File: src/rtl/perceptron_train_sequencer.sv
// perceptron_train_sequencer
//
// Epoch scheduler for one perceptron. It holds a small sample memory and replays it
// each epoch, first as a training pass and then as an evaluation pass. It scores the
// evaluation predictions and stops after max_epochs epochs. When early stop is
// enabled it also stops after the first epoch that scores full accuracy.
//
// Optional feature:
//   PERCEPTRON_SEQ_EARLY_STOP_EN  when defined, a full evaluation score ends the run
//                                 early with converged=1. When undefined, the run
//                                 always lasts exactly max_epochs epochs.
//
// Ports:
//   clk, rst        clock (posedge) and synchronous active-low reset
//   load_en         write one sample into memory; accepted in IDLE/DONE only
//   load_addr       sample index
//   load_values     sample inputs, with input i at [i*data_width +: data_width]
//   load_expected   sample target
//   lr_in           learning rate, latched when start is accepted
//   start           one-cycle pulse that begins a run (IDLE/DONE only)
//   busy, done      run in progress / run finished
//   converged       final evaluation scored num_samples/num_samples
//   epoch_count     number of epochs completed
//   correct_count   score of the latest evaluation pass
//   values, expected, training, learning_rate   drive the perceptron
//   prediction      perceptron output, valid one cycle after its sample is presented
module perceptron_train_sequencer #(
    parameter int unsigned input_units = 2,
    parameter int unsigned num_samples = 4,
    parameter int unsigned max_epochs  = 10,
    parameter int unsigned data_width  = 16
) (
    input  logic                                                   clk,
    input  logic                                                   rst,
    input  logic                                                   load_en,
    input  logic [((num_samples > 1) ? $clog2(num_samples) : 1)-1:0] load_addr,
    input  logic [input_units*data_width-1:0]                      load_values,
    input  logic [data_width-1:0]                                  load_expected,
    input  logic [data_width-1:0]                                  lr_in,
    input  logic                                                   start,
    output logic                                                   busy,
    output logic                                                   done,
    output logic                                                   converged,
    output logic [$clog2(max_epochs+1)-1:0]                        epoch_count,
    output logic [$clog2(num_samples+1)-1:0]                       correct_count,
    output logic [input_units*data_width-1:0]                      values,
    output logic [data_width-1:0]                                  expected,
    output logic                                                   training,
    output logic [data_width-1:0]                                  learning_rate,
    input  logic [data_width-1:0]                                  prediction
);

    localparam int unsigned AddrW  = (num_samples > 1) ? $clog2(num_samples) : 1;
    localparam int unsigned EpochW = $clog2(max_epochs + 1);
    localparam int unsigned CntW   = $clog2(num_samples + 1);
    localparam int unsigned VecW   = input_units * data_width;

    localparam logic [AddrW-1:0]  LastIdx     = AddrW'(num_samples - 1);
    localparam logic [EpochW-1:0] LastEpoch   = EpochW'(max_epochs - 1);
    localparam logic [CntW-1:0]   NumSamplesC = CntW'(num_samples);

`ifdef PERCEPTRON_SEQ_EARLY_STOP_EN
    localparam bit EarlyStop = 1'b1;
`else
    localparam bit EarlyStop = 1'b0;
`endif

    typedef enum logic [2:0] {
        StIdle,
        StTrain,
        StEval,
        StDrain,
        StCheck,
        StDone
    } state_e;

    state_e              state_q, state_d;
    logic [AddrW-1:0]    idx_q, idx_d;
    logic [CntW-1:0]     score_q, score_d;
    logic [data_width-1:0] exp_dly_q, exp_dly_d;
    logic                dly_valid_q, dly_valid_d;
    logic [EpochW-1:0]   epoch_q, epoch_d;
    logic [CntW-1:0]     correct_q, correct_d;
    logic                converged_q, converged_d;
    logic [data_width-1:0] lr_q, lr_d;

    // The sample memory has no reset, so its contents persist across runs and resets.
    logic [VecW-1:0]       mem_values_q   [num_samples];
    logic [data_width-1:0] mem_expected_q [num_samples];

    logic [VecW-1:0]       rd_values;
    logic [data_width-1:0] rd_expected;
    logic                  addr_ok;
    logic                  load_ok;
    logic                  last_idx;
    logic                  score_hit;
    logic                  full_score;
    logic                  last_epoch;

    // When the depth is not a power of two, writes to unused addresses are dropped.
    if (num_samples == (1 << AddrW)) begin : g_addr_full
        assign addr_ok = 1'b1;
    end else begin : g_addr_part
        assign addr_ok = (32'(load_addr) < num_samples);
    end

    assign load_ok = rst && load_en && addr_ok && ((state_q == StIdle) || (state_q == StDone));

    always_ff @(posedge clk) begin
        if (load_ok) begin
            mem_values_q[load_addr]   <= load_values;
            mem_expected_q[load_addr] <= load_expected;
        end
    end

    assign rd_values   = mem_values_q[idx_q];
    assign rd_expected = mem_expected_q[idx_q];

    always_ff @(posedge clk) begin
        if (!rst) begin
            state_q     <= StIdle;
            idx_q       <= '0;
            score_q     <= '0;
            exp_dly_q   <= '0;
            dly_valid_q <= 1'b0;
            epoch_q     <= '0;
            correct_q   <= '0;
            converged_q <= 1'b0;
            lr_q        <= '0;
        end else begin
            state_q     <= state_d;
            idx_q       <= idx_d;
            score_q     <= score_d;
            exp_dly_q   <= exp_dly_d;
            dly_valid_q <= dly_valid_d;
            epoch_q     <= epoch_d;
            correct_q   <= correct_d;
            converged_q <= converged_d;
            lr_q        <= lr_d;
        end
    end

    always_comb begin
        state_d     = state_q;
        idx_d       = idx_q;
        score_d     = score_q;
        exp_dly_d   = exp_dly_q;
        dly_valid_d = dly_valid_q;
        epoch_d     = epoch_q;
        correct_d   = correct_q;
        converged_d = converged_q;
        lr_d        = lr_q;

        values   = '0;
        expected = '0;
        training = 1'b0;

        last_idx   = (idx_q == LastIdx);
        // A prediction is only scored when a sample was presented in the previous cycle.
        score_hit  = dly_valid_q && (prediction == exp_dly_q);
        full_score = (score_q == NumSamplesC);
        last_epoch = (epoch_q >= LastEpoch);

        unique case (state_q)
            StIdle, StDone: begin
                if (start) begin
                    state_d     = StTrain;
                    idx_d       = '0;
                    epoch_d     = '0;
                    correct_d   = '0;
                    converged_d = 1'b0;
                    lr_d        = lr_in;
                end
            end
            StTrain: begin
                values   = rd_values;
                expected = rd_expected;
                training = 1'b1;
                if (last_idx) begin
                    state_d     = StEval;
                    idx_d       = '0;
                    score_d     = '0;
                    dly_valid_d = 1'b0;
                end else begin
                    idx_d = idx_q + AddrW'(1);
                end
            end
            StEval: begin
                values      = rd_values;
                expected    = exp_dly_q;
                score_d     = score_q + CntW'(score_hit);
                exp_dly_d   = rd_expected;
                dly_valid_d = 1'b1;
                if (last_idx) begin
                    state_d = StDrain;
                    idx_d   = '0;
                end else begin
                    idx_d = idx_q + AddrW'(1);
                end
            end
            StDrain: begin
                // Scores the prediction for the last evaluation sample.
                expected    = exp_dly_q;
                score_d     = score_q + CntW'(score_hit);
                dly_valid_d = 1'b0;
                state_d     = StCheck;
            end
            StCheck: begin
                epoch_d   = epoch_q + EpochW'(1);
                correct_d = score_q;
                idx_d     = '0;
                if ((EarlyStop && full_score) || last_epoch) begin
                    state_d     = StDone;
                    converged_d = full_score;
                end else begin
                    state_d = StTrain;
                end
            end
            default: begin
                state_d = StIdle;
            end
        endcase
    end

    assign busy          = (state_q != StIdle) && (state_q != StDone);
    assign done          = (state_q == StDone);
    assign converged     = converged_q;
    assign epoch_count   = epoch_q;
    assign correct_count = correct_q;
    assign learning_rate = lr_q;

endmodule

File: config.mk
export PLATFORM = ihp-sg13g2
export DESIGN_NAME = perceptron_train_sequencer
export DESIGN_NICKNAME = d
export VERILOG_FILES = /design/src/rtl/perceptron_train_sequencer.sv
export SDC_FILE = /design/constraint.sdc
export NUM_CORES = 1
export LEC_CHECK = 0
export BUFFER_PORTS_ARGS = -buffer_cell sg13g2_buf_4
export CORE_MARGIN = 20
export CORE_UTILIZATION = 58
export DETAILED_ROUTE_END_ITERATION = 12
export PLACE_DENSITY = 0.89
export SYNTH_ARGS = -nofsm -noshare
export SYNTH_HDL_FRONTEND = slang
export SYNTH_SLANG_ARGS = --single-unit
File: constraint.sdc
create_clock -name clk -period 1.7 [get_ports clk]
set_input_delay 0.34 -clock clk [delete_from_list [all_inputs] [get_ports clk]]
set_output_delay 0.34 -clock clk [all_outputs]
set_load 0.02 [all_outputs]
==> impl_results.md, run 1 <==
- Status: finished clean
- Multi-input gate area: 7962 um^2
- Diodes inserted: 0
- Cells after Synth: 810
- Metal4 Wirelength: 502 um
- Period minus WS final: 1.607 ns
- DRT Pass-1 Iters: 4
- Crit path DAT: 1.27 ns
- CTS Hold Bufs: 0
- CTS tree: built
- Initial antenna violation count: 0
- Simple-Gate Fraction of Synth Area: 0.06360
- Worst-Margin Slew: 0.4038 ns
- Worst Setup Start Kind: flip-flop
- Setup Viol. Count Final: 0
- Die Ht: 229.1 um
- RePlAce Congestion: 0.5199
- Vias per inst: 5.534
- Total Routing Usage GR: 0.09413
- Global route total overflow: 0
- Critical path class: reg -> out
- # DRC: 0
- Yosys top cell area share: 0.5739
- Worst hold margin: 0.2537 ns
- Post-synthesis mux area share: 0.2850
- Clock skew: 0.004741 ns
- Max-slew violations: 0
- # rows: 49
- XOR/XNOR Fraction of Synth Area: 0.01260
- Layout area overhead: 28.56%
- Post-Place Cells: 1,234
- Max-Slew Margin vs Limit: 0.8389
- Layout cell share with drive strength beyond 1: 0.1956
- NumNets Final: 1,369
- WP data required: 1.36 ns
- Detail Placement HPWL: 28,500 um
- CTS Sinks: 243
- Tap cells: 0
- Fin. Hold Viols: 0
- Core ar.: 34,940 um^2
- Post-synthesis cell area: 20,740 um^2
- Max_cap viols: 0
- Max clock buf depth: 3
- Sequential-to-total area share from yosys stat: 0.5739
- Max-fanout violation count: 0
- Final Non-Filler Cells: 1,283
- Largest net degree at the start of global routing: 9
- Global-route wire length before repair: 56,740 um
- Seq cells post-synth: 243
- Ys Warns: 1
- Max VDD drop: 8431 uV
- Type of destination of the critical path: output pin
- Post-synth cell types: 35
- DRT Metal2 WL: 20,640 um
- Largest area contributor in the netlist: dfrbpq_1
- Most common cell in the netlist: dfrbpq_1
- Top area cells in the synthesized netlist: dfrbpq_1, mux2_1, mux4_1
- Clock Latency Late Sink: 0.29 ns
- Routed Antenna Nets: 0
- Lkg Pwr: 0.7581 uW
- Fillcell total: 1,270
- Worst hold path class: in -> reg
- Io pins: 161
- Die area: 52,490 um^2
- Wire per inst: 29.12 um
- CTS H-tree lvls: 3
- Post-synthesis compound-gate area fraction: 0.02218
- CTS Buf Count: 40
- Number of global-route vias before repair: 7,715
- Final worst-path cycle share: 0.9455
- Top post-synthesis cells by count: dfrbpq_1, mux2_1, and2_1, mux4_1
- Crit Path Max Fanout: 8
- Die X-Extent: 229.1 um
- Detailed-route wire length: 37,360 um
- Clock Pin Slew Worst Setup and Hold Paths: 0.02 ns
- Total area of sequential cells: 11,910 um^2
- I/O Buffers: 160
- Starting Density: 0.5937
- Max frequency: 0.6222 GHz
- DRT iter0 DRCs: 270
- P per Cell Area: 613.9 nW/um^2
- Buffer type at the clock tree root: buf_8
- Avg Inst Size Synth: 25.61 um^2
- RSZ-0062 raised after global routing: true
- Largest family of logic cells by synthesized area: multiplexers
- Routed length on Metal3: 16,210 um
- Routed via count: 7,100
- Ys flop type: dfrbpq_1
what timing repair did:
action                                  CTS  global route
gates cloned                              0             0
setup buffers                             1             6
endpoints found under the setup margin   43            24
resized for setup                        13            11
pin swaps                                 1             1
cell families after synthesis:
kind of cell | after synthesis
DFF | 243
AOI/OAI and AO/OA | 46
xor gates and xnor gates | 18
other | 1
buffers and inverters | 84
muxes | 273
and+or+nand+nor | 145
power breakdown:
group	switching (uW)	total (uW)	internal (uW)
combinational	690	1890	1200
sequential	421	9650	9230
clock	1620	4820	3200
placed cells by master (no fill, tap or decap), drive strengths merged:
master / count
buf: 292
tiehi: 243
dfrbpq: 243
mux2: 225
and2: 74
mux4: 48
inv: 23
a22oi: 19
xor2: 16
nor2: 15
a21oi: 14
nand2: 12
o21ai: 11
nand3: 10
nand2b: 7
nor3: 7
nor2b: 6
nor4: 3
nand4: 3
nand3b: 3
or2: 2
xnor2: 2
or3: 1
and3: 1
and4: 1
a21o: 1
a221oi: 1
critical path, stage by stage, from the launching register on:
cell	delay, ns
dfrbpq_2	0.26
buf_1	0.15
mux4_1	0.29
a22oi_1	0.10
inv_1	0.08
buf_4	0.10
stage by stage:
stage	power (uW)	setup TNS (ns)	utilization	instance area [um^2]	worst slack [ns]
floorplan	10850	0	-	22500	0.2699
global placement	11480	0	0.7101	24810	0.1972
global route	16870	-0.01214	0.7632	26670	-0.01214
CTS	16430	0	0.7602	26560	0.005190
finish	16370	0	0.7632	26670	0.09272
detailed placement	11560	0	0.7101	24810	0.1672
path summary, 6_finish.rpt:
kind / startpoint / end / slack (ns) / cells past startpoint
max: flip-flop / expected[2] / 0.09 / 5
min: load_values[27] / mem_values_q[0][27] / 0.25 / 2
max reg2reg: state_q[0] / mem_expected_q[0][11] / 0.18 / 8
min reg2reg: score_q[2] / correct_count[2] / 0.30 / 2
per-layer routing:
layer | part of all wire | up-vias | global-route usage
Metal3 | 0.43 | 100 | 0.1455
Metal4 | 0.013 | 0 | 0.0009244
Metal5 | 0 | - | 0
Metal2 | 0.55 | 3161 | 0.2403
Metal1 | - | 3839 | -
cell type report:
class / count / area share
repair buffers: 250 / 0.1199
clock buffers: 42 / 0.06409
multi-input cells: 482 / 0.2986
flip-flops and latches: 243 / 0.4466
tie cells: 243 / 0.06614
inverters: 23 / 0.004695
registers in the layout, summed over array words and instances (netlist names), named ones only:
signal,count
correct_count,3
mem_values_q,128
state_q,3
learning_rate,16
epoch_count,4
dly_valid_q,1
exp_dly_q,16
idx_q,2
score_q,3
mem_expected_q,64
converged,1
(Power assumes the default switching activity.)
==> run 2: changes to the inputs <==
- PLACE_DENSITY: 0.89 -> 0.83
==> run 2 against run 1 <==
- design area is essentially flat
- register-to-register slack improved by 0.10 ns
- final cell count shrank 0.39%
- die area unchanged
- sequential power hardly changed
- largest cell class unchanged
- highest routed layer unchanged
==> impl_results.md, run 2 (synthesis results as in run 1) <==
- Die Ht: 229.1 um
- CTS Buf Count: 40
- CTS tree: built
- Commonest non-fill, non-tap cell in the layout: tiehi
- Worst hold path class: in -> reg
- Initial antenna violation count: 0
- RSZ-0062 raised after global routing: false
- TNS Setup: 0 ns
- Clock skew: 0.004356 ns
- Largest reg by FF count: mem_values_q
- Max-fanout violation count: 0
- Routed Antenna Nets: 0
- Lkg Pwr: 0.7479 uW
- P per Cell Area: 612.7 nW/um^2
- Fin. Hold Viols: 0
- WP data required: 1.36 ns
- Crit path DAT: 1.26 ns
- Layout cell share with drive strength beyond 1: 0.2034
- Setup Viol. Count Final: 0
- Regs by FF count: mem_values_q x128, mem_expected_q x64
- Crit-path slowest cell: mux4_1
- NumNets Final: 1,364
- Most frequent cells in the layout: tiehi, dfrbpq_1, mux2_1
- Max_cap viols: 0
- Worst-Margin Slew: 0.3841 ns
- Largest net degree at the start of global routing: 9
- Total Routing Usage GR: 0.09022
- Max frequency: 0.6264 GHz
- Io pins: 161
- Crit-path cells: buf_2, mux4_1, a22oi_1, inv_1, buf_4
- Critical path class: reg -> out
- Max-Slew Margin vs Limit: 0.8468
- Type of destination of the critical path: output pin
- DRT iter0 DRCs: 290
- DRT Pass-1 Iters: 4
- Detail Placement HPWL: 27,690 um
- Starting Density: 0.5937
- Number of global-route vias before repair: 7,846
- Period minus WS final: 1.596 ns
- Crit path largest cell delay: 0.29 ns
- I/O Buffers: 160
- Clock Latency Late Sink: 0.29 ns
- Vias per inst: 5.552
- Wire per inst: 28.04 um
- Tap cells: 0
- Global route total overflow: 0
- Worst hold margin: 0.2560 ns
- CTS Sinks: 243
- Detailed-route wire length: 35,830 um
- Max clock buf depth: 3
- Diodes inserted: 0
- # DRC: 0
- Max-slew violations: 0
- Global-route wire length before repair: 55,020 um
- Die X-Extent: 229.1 um
- Crit Path Max Fanout: 6
- Layout area overhead: 28.63%
- Buffer type at the clock tree root: buf_8
- Buffer and inverter count on the worst path: 3
- Clock Pin Slew Worst Setup and Hold Paths: 0.02 ns
- # rows: 49
- Top delay family on crit path: buffers and inverters
- Status: finished clean
- Max VDD drop: 6372 uV
- Die area: 52,490 um^2
- Core ar.: 34,940 um^2
- Max reg flops: 128
- Routed via count: 7,095
- Final worst-path cycle share: 0.9390
- Worst Setup Start Kind: flip-flop
- RePlAce Congestion: 0.5149
- CTS H-tree lvls: 3
==> run 2: report_power, final <==
| part | switching, uW | internal [uW] | total (uW) |
|---|---|---|---|
| logic | 671 | 1210 | 1880 |
| clock network | 1630 | 3200 | 4830 |
| registers | 407 | 9230 | 9640 |
==> run 2: what timing repair did <==
item	CTS	global route
hold buffers	0	0
gates resized for setup	8	15
endpoints found under the setup margin	47	45
setup buffers	0	5
pin swaps	0	2
hold endpoints to repair	0	0
==> run 2: final cells by class <==
type	instances	area (um^2)
Clock buffer	42	1709
Fill cell	1325	8259
Inverter	23	125.2
Multi-Input combinational cell	482	7965
Sequential cell	243	11910
Tie cell	243	1764
Timing Repair Buffer	245	3206
==> run 2: path summary, 6_finish.rpt <==
path	startpoint	end	slack, ns	cells after the start
max reg2reg	state_q[2]	mem_expected_q[0][3]	0.28	7
min reg2reg	score_q[2]	correct_count[2]	0.29	2
min	load_values[3]	mem_values_q[0][3]	0.26	2
max	flip-flop	expected[9]	0.10	5
==> run 2: through the flow <==
stage | utilization | worst slack (ns) | std cells | total power (uW) | area [um^2]
floorplan | - | 0.2699 | 1052 | 10850 | 22500
global placement | 0.7111 | 0.2015 | 1231 | 11490 | 24840
detailed placement | 0.7111 | 0.1906 | 1231 | 11550 | 24840
CTS | 0.7605 | 0.003960 | 1273 | 16390 | 26570
global route | 0.7636 | 0.007589 | 1278 | 16830 | 26680
finish | 0.7636 | 0.1036 | 1278 | 16350 | 26680
==> run 2: layer usage <==
layer / up-vias / track usage / wire length (um)
Metal5: - / 0 / 0
Metal4: 0 / 0.0004202 / 632
Metal3: 91 / 0.1439 / 16210
Metal2: 3165 / 0.2251 / 18990
Metal1: 3839 / - / -
